<file path="src/rtl/alu_serial.sv">
// Digit-serial integer ALU: WIDTH-bit AND/OR/ADD/SUB/SLT/SLTU processed DIGIT bits per clock.
// Optional registered zero/ovf/cout flag ports are enabled by defining ALU_SERIAL_FLAGS_EN.
module alu_serial #(
    parameter int WIDTH = 32,
    parameter int DIGIT = 4
) (
    input  logic             clk,
    input  logic             rst_n,
    input  logic             in_valid,
    output logic             in_ready,
    input  logic [WIDTH-1:0] a,
    input  logic [WIDTH-1:0] b,
    input  logic [2:0]       op,
    output logic             out_valid,
    input  logic             out_ready,
    output logic [WIDTH-1:0] result
`ifdef ALU_SERIAL_FLAGS_EN
    ,
    output logic             zero,
    output logic             ovf,
    output logic             cout
`endif
);

    localparam int N  = WIDTH / DIGIT;
    localparam int CW = (N > 1) ? $clog2(N) : 1;

    if (DIGIT < 1 || DIGIT > WIDTH || (WIDTH % DIGIT) != 0) begin : g_bad_digit
        $error("alu_serial: DIGIT must divide WIDTH and satisfy 1 <= DIGIT <= WIDTH");
    end

    typedef enum logic [1:0] {
        IDLE = 2'd0,
        RUN  = 2'd1,
        DONE = 2'd2
    } state_t;

    state_t           state_q, state_d;
    logic [WIDTH-1:0] a_q, a_d;
    logic [WIDTH-1:0] b_q, b_d;
    logic [2:0]       op_q, op_d;
    logic             carry_q, carry_d;
    logic [CW-1:0]    cnt_q, cnt_d;
    logic [WIDTH-1:0] acc_q, acc_d;
    logic [WIDTH-1:0] result_q, result_d;
    logic             in_ready_q, in_ready_d;
    logic             out_valid_q, out_valid_d;
    logic             zero_q, zero_d;
    logic             ovf_q, ovf_d;
    logic             cout_q, cout_d;

    logic             sub_s;
    logic [DIGIT-1:0] a_dig_s;
    logic [DIGIT-1:0] b_dig_s;
    logic [DIGIT:0]   sum_s;
    logic             c_msb_s;
    logic [DIGIT-1:0] dig_res_s;
    logic [WIDTH-1:0] acc_next_s;
    logic             ovf_s;
    logic             less_s;
    logic             last_s;
    logic [WIDTH-1:0] final_s;

    // Digit slice: one DIGIT-wide adder/logic unit fed from the low digit of the shadow operands
    always_comb begin
        sub_s     = op_q[2] | (op_q[1:0] == 2'b11);
        a_dig_s   = a_q[DIGIT-1:0];
        b_dig_s   = sub_s ? ~b_q[DIGIT-1:0] : b_q[DIGIT-1:0];
        sum_s     = {1'b0, a_dig_s} + {1'b0, b_dig_s} + {{DIGIT{1'b0}}, carry_q};
        // Carry into the top bit of the digit, recovered from the sum bit
        c_msb_s   = sum_s[DIGIT-1] ^ a_dig_s[DIGIT-1] ^ b_dig_s[DIGIT-1];
        ovf_s     = sum_s[DIGIT] ^ c_msb_s;
        case (op_q[1:0])
            2'b00:   dig_res_s = a_dig_s & b_dig_s;
            2'b01:   dig_res_s = a_dig_s | b_dig_s;
            default: dig_res_s = sum_s[DIGIT-1:0];
        endcase
        acc_next_s = (acc_q >> DIGIT) | (WIDTH'(dig_res_s) << (WIDTH - DIGIT));
        less_s     = op_q[2] ? ~sum_s[DIGIT] : (acc_next_s[WIDTH-1] ^ ovf_s);
        if (op_q[1:0] == 2'b11) begin
            final_s = WIDTH'(less_s);
        end else begin
            final_s = acc_next_s;
        end
        last_s = (cnt_q == CW'(N - 1));
    end

    // Next-state logic
    always_comb begin
        state_d = state_q;
        case (state_q)
            IDLE: begin
                if (in_valid) state_d = RUN;
                else          state_d = IDLE;
            end
            RUN: begin
                if (last_s) state_d = DONE;
                else        state_d = RUN;
            end
            DONE: begin
                if (out_ready) state_d = IDLE;
                else           state_d = DONE;
            end
            default: state_d = IDLE;
        endcase
    end

    // Datapath next values: capture on accept, shift one digit per RUN cycle, commit on the last digit
    always_comb begin
        a_d      = a_q;
        b_d      = b_q;
        op_d     = op_q;
        carry_d  = carry_q;
        cnt_d    = cnt_q;
        acc_d    = acc_q;
        result_d = result_q;
        zero_d   = zero_q;
        ovf_d    = ovf_q;
        cout_d   = cout_q;
        if (state_q == IDLE && in_valid) begin
            a_d     = a;
            b_d     = b;
            op_d    = op;
            carry_d = op[2] | (op[1:0] == 2'b11);
            cnt_d   = {CW{1'b0}};
            acc_d   = {WIDTH{1'b0}};
        end else if (state_q == RUN) begin
            a_d     = a_q >> DIGIT;
            b_d     = b_q >> DIGIT;
            carry_d = sum_s[DIGIT];
            cnt_d   = cnt_q + CW'(1);
            acc_d   = acc_next_s;
            if (last_s) begin
                result_d = final_s;
                zero_d   = (final_s == {WIDTH{1'b0}});
                ovf_d    = op_q[1] ? ovf_s : 1'b0;
                cout_d   = op_q[1] ? sum_s[DIGIT] : 1'b0;
            end else begin
                result_d = result_q;
            end
        end else begin
            a_d = a_q;
        end
    end

    // Handshake outputs follow the next state so they come straight from flops
    always_comb begin
        in_ready_d  = (state_d == IDLE);
        out_valid_d = (state_d == DONE);
    end

    // State and datapath registers
    always_ff @(posedge clk or negedge rst_n) begin
        if (!rst_n) begin
            state_q     <= IDLE;
            a_q         <= {WIDTH{1'b0}};
            b_q         <= {WIDTH{1'b0}};
            op_q        <= 3'b000;
            carry_q     <= 1'b0;
            cnt_q       <= {CW{1'b0}};
            acc_q       <= {WIDTH{1'b0}};
            result_q    <= {WIDTH{1'b0}};
            in_ready_q  <= 1'b1;
            out_valid_q <= 1'b0;
            zero_q      <= 1'b0;
            ovf_q       <= 1'b0;
            cout_q      <= 1'b0;
        end else begin
            state_q     <= state_d;
            a_q         <= a_d;
            b_q         <= b_d;
            op_q        <= op_d;
            carry_q     <= carry_d;
            cnt_q       <= cnt_d;
            acc_q       <= acc_d;
            result_q    <= result_d;
            in_ready_q  <= in_ready_d;
            out_valid_q <= out_valid_d;
            zero_q      <= zero_d;
            ovf_q       <= ovf_d;
            cout_q      <= cout_d;
        end
    end

    assign in_ready  = in_ready_q;
    assign out_valid = out_valid_q;
    assign result    = result_q;
`ifdef ALU_SERIAL_FLAGS_EN
    assign zero = zero_q;
    assign ovf  = ovf_q;
    assign cout = cout_q;
`else
    logic unused_flags_s;
    assign unused_flags_s = zero_q ^ ovf_q ^ cout_q;
`endif

endmodule
</file>
<file path="config.mk">
export PLATFORM = asap7
export DESIGN_NAME = alu_serial
export DESIGN_NICKNAME = d
export VERILOG_FILES = /design/src/rtl/alu_serial.sv
export SDC_FILE = /design/constraint.sdc
export NUM_CORES = 1
export LEC_CHECK = 0
export BUFFER_PORTS_ARGS = -buffer_cell BUFx2_ASAP7_75t_R
export CORE_ASPECT_RATIO = 1.5
export CORE_MARGIN = 1
export CORE_UTILIZATION = 30
export CORNER = TC
export CTS_CLUSTER_SIZE = 10
export DETAILED_ROUTE_END_ITERATION = 8
export GPL_TIMING_DRIVEN = 0
export PLACE_DENSITY = 0.53
export SLEW_MARGIN = 20
export SYNTH_ARGS = -nofsm -noshare
export SYNTH_HDL_FRONTEND = slang
export SYNTH_SLANG_ARGS = --single-unit
export TNS_END_PERCENT = 10
</file>
<file path="constraint.sdc">
# times in ps, capacitances in fF
create_clock -name clk -period 436 [get_ports clk]
set_input_delay 87.2 -clock clk [delete_from_list [all_inputs] [get_ports clk]]
set_output_delay 87.2 -clock clk [all_outputs]
set_load 0.5 [all_outputs]
</file>
### Word level (Yosys, flattened, before mapping)

Cells that the tools add are included.

| operators by class | value |
|---|---|
| $add $sub $neg | 3 |
| eq/ne operators | 7 |
| mux-type cells | 18 |
| bitwise gates (word level) | 12 |
| reductions and logical operators | 6 |

Operators by type and width:

| operator | number |
|---|---|
| $mux W32 | 7 |
| $or A28 B32 Y32 | 1 |
| $eq A2 B2 Y1 const B | 4 |
| $pmux W4 S2 | 1 |
| $logic_not A2 Y1 | 3 |
| $mux W3 | 2 |
| $pmux W2 S3 | 1 |
| $add A4 B4 Y5 | 1 |
| $add A5 B1 Y5 | 1 |
| $and A4 B4 Y4 | 1 |
| $eq A2 B1 Y1 const B | 2 |
| $mux W1 | 4 |
| $mux W2 | 2 |
| $mux W4 | 1 |
| $not A4 Y4 | 1 |
| $or A4 B4 Y4 | 1 |
| $xor A1 B1 Y1 | 4 |
| $add A3 B1 Y3 const B | 1 |
| $eq A3 B3 Y1 const B | 1 |
| $reduce_and A3 Y1 | 1 |
| $not A1 Y1 | 2 |
| $or A1 B1 Y1 | 2 |
| $reduce_bool A2 Y1 | 1 |
| $logic_and A1 B1 Y1 | 1 |

| storage, ports and cells | value |
|---|---|
| register bits after elaboration | 139 |

### Longest topological paths before layout

Gate-level depths: netlist of the first run.

| depth | value |
|---|---|
| depth in word-level cells | 11 |
| mapped depth | 12 |
| mapped depth without buffers | 12 |

### Worst setup path after synthesis of the first run

OpenSTA, ideal clock, no wires.

| timing path | value |
|---|---|
| path type | reg2reg |
| start point | register op_q[0] |
| end point | register result_q[0] (netlist: result[0]) |
| library setup time | 24.7 ps |
| data arrival time | 429.6 ps |
| path slack | -18.3 ps |
| cell stages (with the launch flop) | 13 |
| period minus slack after synthesis | 454.3 ps |
| path through | DFFASRHQNx1 OA21x2 XNOR2x2 FAx1 OR2x2 MAJx2 NAND2x2 FAx1 AND2x2 AO21x1 XOR2x1 AND5x1 NOR3x1 |

| between the ends | value |
|---|---|
| cells in the longest elaborated chain, start to end | 11 |

Ends and longest elaborated chain:

| element | line | source |
|---|---|---|
| start: declaration | 41 | `logic [2:0] op_q, op_d;` |
| start signal: assignment | 172 | `op_q <= op_d;` |
| $eq A2 B2 Y1 | 66, 80 |  |
| $or A1 B1 Y1 | 66 | `sub_s = op_q[2] \| (op_q[1:0] == 2'b11);` |
| $mux W4 | 68 | `b_dig_s = sub_s ? ~b_q[DIGIT-1:0] : b_q[DIGIT-1:0];` |
| $add A4 B4 Y5 | 69 | `sum_s = {1'b0, a_dig_s} + {1'b0, b_dig_s} + {{DIGIT{1'b0}}, carry_q};` |
| $add A5 B1 Y5 | 69 |  |
| $xor A1 B1 Y1 (2 in series) | 71 | `c_msb_s = sum_s[DIGIT-1] ^ a_dig_s[DIGIT-1] ^ b_dig_s[DIGIT-1];` |
| $xor A1 B1 Y1 | 72 | `ovf_s = sum_s[DIGIT] ^ c_msb_s;` |
| $xor A1 B1 Y1 | 79 | `less_s = op_q[2] ? ~sum_s[DIGIT] : (acc_next_s[WIDTH-1] ^ ovf_s);` |
| $mux W1 | 79 |  |
| $mux W32 (*) | 80 | `if (op_q[1:0] == 2'b11) begin` |
| end signal: assignment | 162 | `result_q <= {WIDTH{1'b0}};` |
| end signal: assignment | 176 | `result_q <= result_d;` |
| end: declaration | 45 | `logic [WIDTH-1:0] result_q, result_d;` |

Every way passes the cells marked *; elsewhere a longest branch is shown, timed or not.
A chain may end at the register's enable or synchronous reset.

### Worst setup path after layout of the first run

Ends and elaborated chain as after synthesis.

==> results of run 1 <==
## critical path: stages, from the launching register on
cell and delay, ps:
DFFASRHQNx1 60, OA21x2 29, XNOR2x2 38, FAx1 32, OR2x2 32, MAJx2 26, NAND2x2 12, FAx1 57
AND2x2 24, AO21x2 28, XOR2x1 28, AND5x1 26, NOR3x1 11
## power groups by stage
stage	Clock, W	Combinational, W	Sequential, W
after floorplan	0	0.000818	0.000718
after global placement	0	0.000956	0.000744
after detailed placement	0	0.000966	0.000743
after CTS	0.000488	0.000983	0.000734
after global routing	0.000501	0.00105	0.000745
final	0.000482	0.000990	0.000731
## layout make-up
class	count	area, µm²
clock buffers	21	5.86
plain buffers	54	3.98
clock inverters	11	1.33
flip-flops and latches	134	50.8
inverters	105	4.61
repair buffers	113	9.11
tie cells	134	5.86
well taps	162	4.72
multi-input cells	356	39.1
fillers	1662	197
## final timing paths
check / startpoint / endpoint / slack [ps]
worst max-delay path: op_q[0] / result[0] / 9
worst min-delay path: rst_n / b_q[24] / 13
worst max register to register: op_q[0] / result[0] / 9
worst min register to register: acc_q[6] / acc_q[6] / 56
max in group asynchronous: rst_n / result[26] / 316
min in group clk: a[29] / a_q[29] / 29
## cell usage after synthesis, drive strengths merged
library cell	instances
DFFASRHQN	134
INV	105
AO21	71
AND3	60
BUF	54
AOI22	50
OR3	33
OAI22	32
OAI21	30
NOR2	16
OA21	15
XNOR2	9
AO22	8
NAND2	7
OA211	4
AOI21	3
FA	3
MAJ	3
OR4	3
OR2	2
XOR2	2
AND2	1
AND4	1
AND5	1
AO32	1
NOR3	1
TIEHI	1
## metal layers
metal / part of all wire, % / up-vias / GRT usage, %
M4: 8.3 / 37 / 2.94
M6: 0 / 0 / 0
M1: - / 2607 / -
M5: 2.0 / 0 / 1.86
M7: 0 / - / 0
M3: 51 / 263 / 13.9
M2: 38 / 3858 / 14.5
## stage by stage
| stage | utilization, % | setup TNS, ps | cell area [µm²] | setup WS [ps] | instances |
|---|---|---|---|---|---|
| 2_1_floorplan | - | -13.3 | 104 | -13.3 | 783 |
| 3_3_place_gp | 36.2 | -47.5 | 117 | -40.1 | 1049 |
| 3_5_place_dp | 36.5 | -49.8 | 118 | -45.3 | 1051 |
| 4_1_cts | 38.8 | 0 | 125 | 2.38 | 1088 |
| 5_1_grt | 38.9 | -5.35 | 125 | -5.35 | 1090 |
| 6_report | 38.9 | 0 | 125 | 9.45 | 1090 |
## state kept, by name (all words and copies together), names as in the netlist
name       count
acc_q         28
out_valid      1
op_q           3
in_ready       1
result        32
carry_q        1
state_q        1
a_q           32
cnt_q          3
b_q           32
## logic make-up (layout without fill, tap and decap cells)
kind of cell	count (synthesis)	after routing
AOI/OAI and AO/OA	214	214
xor gates and xnor gates	11	11
adders and majority gates	6	6
buffers and inverters	159	304
DFF	134	134
other	1	134
and+or+nand+nor	125	125
## what timing repair did
| action | CTS | global route |
|---|---|---|
| gates resized for setup | 0 | 0 |
| cloned | 0 | 0 |
| setup buffers | 5 | 2 |
| endpoints found under the setup margin | 3 | 1 |
| pin swaps | 3 | 7 |
==> qor.csv, run 1 <==
metric,value,unit
outcome,"finished, final reports clean",
required,492,ps
seqPwrFrac,33.2,%
criticalPathCategory,flop to flop,
drt_iter0_markers,105,
synth.largest_area_cell,DFFASRHQNx1,
synth_compound_area_share,25.6,%
ys_seq_elements,134,
power,0.00220,W
finalWeightedCongestion,0.542,
max_freq,2.34,GHz
rsz0062_at_grt,yes,
synth_area,98.5,µm²
grt_use_total,6.79,%
layout_common_cells,"BUFx2, DFFASRHQNx1, TIEHIx1",
cts_buffer_depth,2,
cts_hold_buf,0,
start_util,30.6,%
row_count,81,
ys_seq_area_share,51.5,%
vias,6765,
syn_inst,650,
clock_latency,79,ps
cts_made_buffers,17,
area_growth,27.3,%
cts_tree,built,
fin_crit,427,ps
rr_worst_depth,12,
fin_skew,6.50,ps
static-leakage-power,82.7,nW
worst_setup_path_end_kind,flop,
synth_area_per_cell,0.152,µm²
first_pass_iters,3,
p_switching,0.000838,W
max_slew_margin,66.6,%
slew_viol_final,0,
cellPowerDensity,17600,nW/µm²
p_comb_share,44.9,%
worst_slew_pin_slew,107,ps
max-cap-violations,0,
wl_m3,1.12,mm
hold_viol,0,
min_period_over_period,97.8,%
switching_share,38.0,%
yosys.area_share.simple,11.3,%
grt_overflow_total,0,
cts_max_level,4,
wl,2.19,mm
synth.area.top_cells,"DFFASRHQNx1, AOI22x1, AO21x1, AND3x1, OAI22x1",
ios,105,
crit_path_max_fanout,3,
grt_pass1_wl,3.47,mm
nNetsFinal,989,
drcViolationCount,0,
coreArea,322,µm²
yosysUniqueCellTypes,31,
clock_sinks,134,
grt_max_degree,53,
cp_data_arrival_time,483,ps
worst_hold_slack,12.9,ps
start_kind,flop,
wirelength_m2,840,µm
wl_m4,181,µm
hpwl,1.63,mm
layout-drive-gt1-share,25.5,%
final_antenna_net_count,0,
die_area,406,µm²
first_global_vias,6479,
synth_comb_area_leader,compound AO/OA/AOI/OAI gates,
power.internal,0.00137,W
routed_via_density,6.21,
cts.clk_slew.worst_paths,13,ps
synth_top_area_share,51.5,%
peakVddDrop,5.20,mV
diodes,0,
hp-class,primary input to async pin,
root_buffer,BUFx8,
fp.dieW,16.8,µm
die_y,24.2,µm
finalSetupViolCount,0,
synth_fa_ha_area_share,1.02,%
routedWlPerCell,2.01,µm
power.share.clock,21.9,%
layout_commonest_cell,BUFx2,
ys_warn_count,1,
port-buffer-count,104,
synth_xor_area_share,1.81,%
Note: power is estimated with default switching activity, not from simulation.
==> run 2: changes to the inputs <==
Settings changed: CELL_PAD_IN_SITES_DETAIL_PLACEMENT from default to 0, CELL_PAD_IN_SITES_GLOBAL_PLACEMENT from default to 1, PLACE_DENSITY 0.53 to 0.61.
==> run 2 against run 1 <==
  * Largest cell class unchanged
  * Clock power barely moved
  * Non-clock buffer count grew 2
  * Critical path depth unchanged
  * Clock-buffer cell count stayed put
  * Clock skew shrank 0.54 ps
  * Combinational power up 0.6%
  * Global-route usage is essentially flat
  * Critical endpoint unchanged
  * Critical path type unchanged
  * Total power rose by 0.48%
  * Via count shrank 0.22%
  * Maximum frequency down 0.41%
  * Final area up 0.35%
  * Setup slack got worse by 1.8 ps
==> qor.csv, run 2 (synthesis gave the netlist of run 1 again) <==
metric,value,unit,change
grt_max_degree,56,,+5.7%
worst_slew_pin_slew,113,ps,+5.78 ps
hpwl,1.67,mm,+2.4%
fp.dieW,16.8,µm,unchanged
max_stage_delay,60,ps,about the same
max_slew_margin,64.8,%,-1.8 points
row_count,81,,unchanged
cp_common_cell,FAx1,,
cp_num_buf_inv,0,,unchanged
max-cap-violations,0,,unchanged
cts_max_level,4,,unchanged
instances_no_fill,1092,,+0.18%
static-leakage-power,83.1,nW,+0.37%
finalWeightedCongestion,0.545,,+0.55%
nNetsFinal,991,,+0.20%
wl,2.21,mm,+0.96%
clock_sinks,134,,unchanged
grt_pass1_wl,3.44,mm,-0.69%
power,0.00221,W,+0.48%
hold_viol,0,,unchanged
fin_crit,428,ps,+1.76 ps
die_area,406,µm²,unchanged
layout_common_cells,"BUFx2, DFFASRHQNx1, TIEHIx1",,
start_kind,flop,,
worst_setup_path_end_kind,flop,,
routedWlPerCell,2.02,µm,+0.77%
drcViolationCount,0,,unchanged
area_growth,27.7,%,
cts.clk_slew.worst_paths,13,ps,about the same
port-buffer-count,104,,unchanged
cts_tree,built,,
worst_slack,7.69,ps,-1.76 ps
vias,6750,,-0.22%
peakVddDrop,5.41,mV,+4.0%
final_antenna_net_count,0,,unchanged
slew_viol_final,0,,unchanged
crit_slowest_cell,DFFASRHQNx1,,
min_period_over_period,98.2,%,+0.40 points
stdcell_area,126,µm²,+0.35%
criticalPathCategory,flop to flop,,
start_util,30.6,%,unchanged
pre_cts_ws,-46.6,ps,-1.22 ps
clock_latency,79,ps,about the same
crit_path_max_fanout,3,,unchanged
cellPowerDensity,17600,nW/µm²,+0.13%
die_y,24.2,µm,unchanged
critPathTopFamily,adder cells,,
grt_use_total,6.79,%,about the same
drt_iter0_markers,148,,+41%
cts_made_buffers,17,,unchanged
ios,105,,unchanged
grt_overflow_total,0,,unchanged
finalSetupViolCount,0,,unchanged
root_buffer,BUFx8,,
first_global_vias,6313,,-2.6%
placed_area,118,µm²,unchanged
cts_buffer_depth,2,,unchanged
max_freq,2.33,GHz,-0.41%
fin_skew,5.96,ps,-0.542 ps
dp_cells,1051,,unchanged
layout_commonest_cell,BUFx2,,
outcome,"finished, final reports clean",,
layout-drive-gt1-share,25.7,%,+0.16 points
rsz0062_at_grt,yes,,
first_pass_iters,4,,+1
path_cells,OA21x2 -> XNOR2x2 -> FAx1 -> OR2x2 -> MAJx2 -> NAND2x2 -> FAx1 -> AND2x2 -> AO21x2 -> XOR2x1 -> AND5x1 -> NOR3x1,,
cts_hold_buf,0,,unchanged
cp_data_arrival_time,485,ps,+2 ps
diodes,0,,unchanged
required,493,ps,about the same
routed_via_density,6.18,,-0.40%
hp-class,primary input to async pin,,
coreArea,322,µm²,unchanged
n_fill_cell,1701,,+2.3%
## run 2: cell types whose count changed in the layout (fill, tap and decap cells not counted), sizes merged
| cell | delta |
|---|---|
| INV | -1 |
| BUF | +2 |
| CKINVDC | +1 |
## run 2: metal layers
metal / track usage [%] / part of all wire, % / up-vias / wire length, µm
M7: 0 / 0 / - / 0
M6: 0 / 0 / 0 / 0
M5: 2.06 / 2.4 / 0 / 53
M4: 2.82 / 7.7 / 43 / 171
M3: 14.2 / 51 / 261 / 1140
M2: 14.0 / 38 / 3834 / 846
M1: - / - / 2612 / -
## run 2: where the power goes
group / switching, W / leakage [nW] / internal [W]
Sequential: 0.000146 / 22.6 / 0.000586
Clock: 0.000183 / 10.7 / 0.000301
Combinational: 0.000506 / 49.8 / 0.000490
Total: 0.000836 / 83.1 / 0.00138
## run 2: path summary, 6_finish.rpt
check / from / to / slack (ps) / cells after the start
max in group asynchronous: rst_n / acc_q[26] / 329 / 2
setup reg to reg: op_q[1] / result[0] / 8 / 12
hold reg to reg: result[23] / result[23] / 56 / 1
setup / recovery: op_q[1] / result[0] / 8 / 12
hold / removal: rst_n / b_q[21] / 13 / 1
min in group clk: a[28] / a_q[28] / 30 / 2
## run 2: final cells by class
| cell class | count | area, µm² | share of cell area, % |
|---|---|---|---|
| flip-flops and latches | 134 | 50.8 | 40.4 |
| inverters | 105 | 4.61 | 3.66 |
| well taps | 162 | 4.72 | 3.75 |
| plain buffers | 54 | 3.98 | 3.16 |
| clock buffers | 21 | 5.96 | 4.74 |
| tie cells | 134 | 5.86 | 4.66 |
| multi-input cells | 356 | 39.1 | 31.1 |
| clock inverters | 11 | 1.49 | 1.18 |
| repair buffers | 115 | 9.29 | 7.38 |
## run 2: repair_timing
action | 4_1_cts | 5_1_grt
setup endpoints to repair | 5 | 1
gates resized for setup | 0 | 0
setup buffers | 5 | 4
pin swaps | 3 | 7
## run 2: through the flow
stage,util (%),hold slack (ps),TNS [ps]
after detailed placement,36.5,56.9,-59.0
after global routing,39.0,8.79,-4.70
after global placement,36.2,56.1,-58.4
after CTS,38.9,10.7,0
after floorplan,-,54.3,-13.3
final,39.0,12.8,0
==> run 3: changes to the inputs <==
Settings changed: GPL_TIMING_DRIVEN 0 to default, REMOVE_ABC_BUFFERS from default to 1.
==> run 3 against run 2 <==
  * Total power down 1.9%
  * Clock power barely moved
  * Final area is 2.4% lower
  * Utilization decreased by 0.92 points
  * Largest cell class unchanged
  * Largest power group unchanged
==> qor.csv, run 3 (synthesis gave the netlist of run 1 again) <==
metric,value,unit,change
outcome,"finished, final reports clean",,
clock_latency,82,ps,+4 ps
max_slew_margin,30.1,%,-35 points
hp-class,primary input to async pin,,
final_antenna_net_count,0,,unchanged
diodes,0,,unchanged
worst_hold_slack,24.5,ps,+11.7 ps
required,492,ps,about the same
start_util,30.6,%,unchanged
root_buffer,BUFx8,,
area_growth,24.7,%,
finalWeightedCongestion,0.529,,-2.9%
cts_tree,built,,
layout_common_cells,"DFFASRHQNx1, TIEHIx1, INVx1, BUFx2, AO21x1",,
cts_max_level,4,,unchanged
grt_max_degree,64,,+14%
grt_use_total,6.44,%,-0.35 points
cts_hold_buf,0,,unchanged
setup_tns,0,ps,unchanged
r2r_setup_slack,10,ps,+2 ps
static-leakage-power,79.6,nW,-4.1%
layout-drive-gt1-share,22.1,%,-3.6 points
vias,6676,,-1.1%
first_pass_iters,3,,-1
fin_crit,426,ps,-2.29 ps
slew_viol_final,0,,unchanged
wl_m4,188,µm,+9.9%
fin_skew,10.9,ps,+4.92 ps
crit_path_max_fanout,3,,unchanged
cts_made_buffers,17,,unchanged
postCtsSetupRepairBufs,0,,-5
cp_data_arrival_time,482,ps,-3 ps
hpwl,1.36,mm,-18%
nNetsFinal,948,,-4.3%
cts.clk_slew.worst_paths,13,ps,about the same
peakVddDrop,4.03,mV,-25%
first_global_vias,6445,,+2.1%
route.top_layer_used,M5,,
start_kind,flop,,
wl_m3,1.01,mm,-11%
rsz0062_at_grt,yes,,
wirelength_m2,836,µm,-1.2%
criticalPathCategory,flop to flop,,
final_core_util,38.1,%,-0.92 points
max-cap-violations,0,,unchanged
clock_sinks,134,,unchanged
pre_cts_ws,6.12,ps,+52.7 ps
cts_buffer_depth,2,,unchanged
worst_slack,9.98,ps,+2.29 ps
cellPowerDensity,17700,nW/µm²,+0.45%
fp.dieW,16.8,µm,unchanged
seqCellArea,50.8,µm²,unchanged
worst_slew_pin_slew,224,ps,+111 ps
wl,2.08,mm,-6.1%
hold_viol,0,,unchanged
routedWlPerCell,1.98,µm,-2.2%
coreArea,322,µm²,unchanged
max_freq,2.35,GHz,+0.54%
worst_setup_path_end_kind,flop,,
finalSetupViolCount,0,,unchanged
routed_via_density,6.36,,+3.0%
multi_input_area,39.1,µm²,about the same
grt_pass1_wl,3.36,mm,-2.3%
grt_overflow_total,0,,unchanged
drcViolationCount,0,,unchanged
ios,105,,unchanged
n_fill_cell,1601,,-5.9%
port-buffer-count,104,,unchanged
row_count,81,,unchanged
cts_resized,0,,unchanged
die_area,406,µm²,unchanged
die_y,24.2,µm,unchanged
min_period_over_period,97.7,%,-0.52 points
drt_iter0_markers,145,,-2.0%
run 3: worst paths after layout:
| kind | start | end | depth (start not counted) |
|---|---|---|---|
| max | op_q[1] | result[0] | 12 |
| min | rst_n | result[25] | 1 |
| max reg2reg | op_q[1] | result[0] | 12 |
| min reg2reg | result[1] | result[1] | 1 |
| max in group asynchronous | rst_n | acc_q[15] | 2 |
| min in group clk | a[28] | a_q[28] | 2 |
run 3: per-layer routing:
layer / vias up / global-route usage [%]
M1: 2526 / -
M2: 3828 / 14.1
M3: 284 / 12.9
M4: 38 / 2.95
M5: 0 / 1.75
M6: 0 / 0
M7: - / 0
run 3: metrics by stage:
stage               power, W  instances  area, µm²
finish               0.00217       1049        123
floorplan            0.00152        729        100
detailed placement   0.00170       1017        115
global placement     0.00169       1017        115
CTS                  0.00219       1049        123
global route         0.00226       1049        123
run 3: final cells by class:
cell class,count,share of cell area (%)
flip-flops and latches,134,41.3
multi-input cells,356,31.8
repair buffers,126,8.19
tie cells,134,4.77
clock buffers,19,4.63
well taps,162,3.84
inverters,105,3.76
clock inverters,13,1.64
run 3: power breakdown:
group | switching (W) | internal, W
sequential | 0.000147 | 0.000586
clock | 0.000193 | 0.000295
combinational | 0.000487 | 0.000464
total | 0.000827 | 0.00134
run 3: critical path, stage by stage, from the launching register on:
cell	delay, ps
DFFASRHQNx1	59
OA21x2	28
XNOR2x2	37
FAx1	32
OR2x2	31
MAJx2	26
NAND2x2	13
FAx1	53
AND2x2	25
AO21x1	28
XOR2x1	29
AND5x1	31
NOR3x1	13
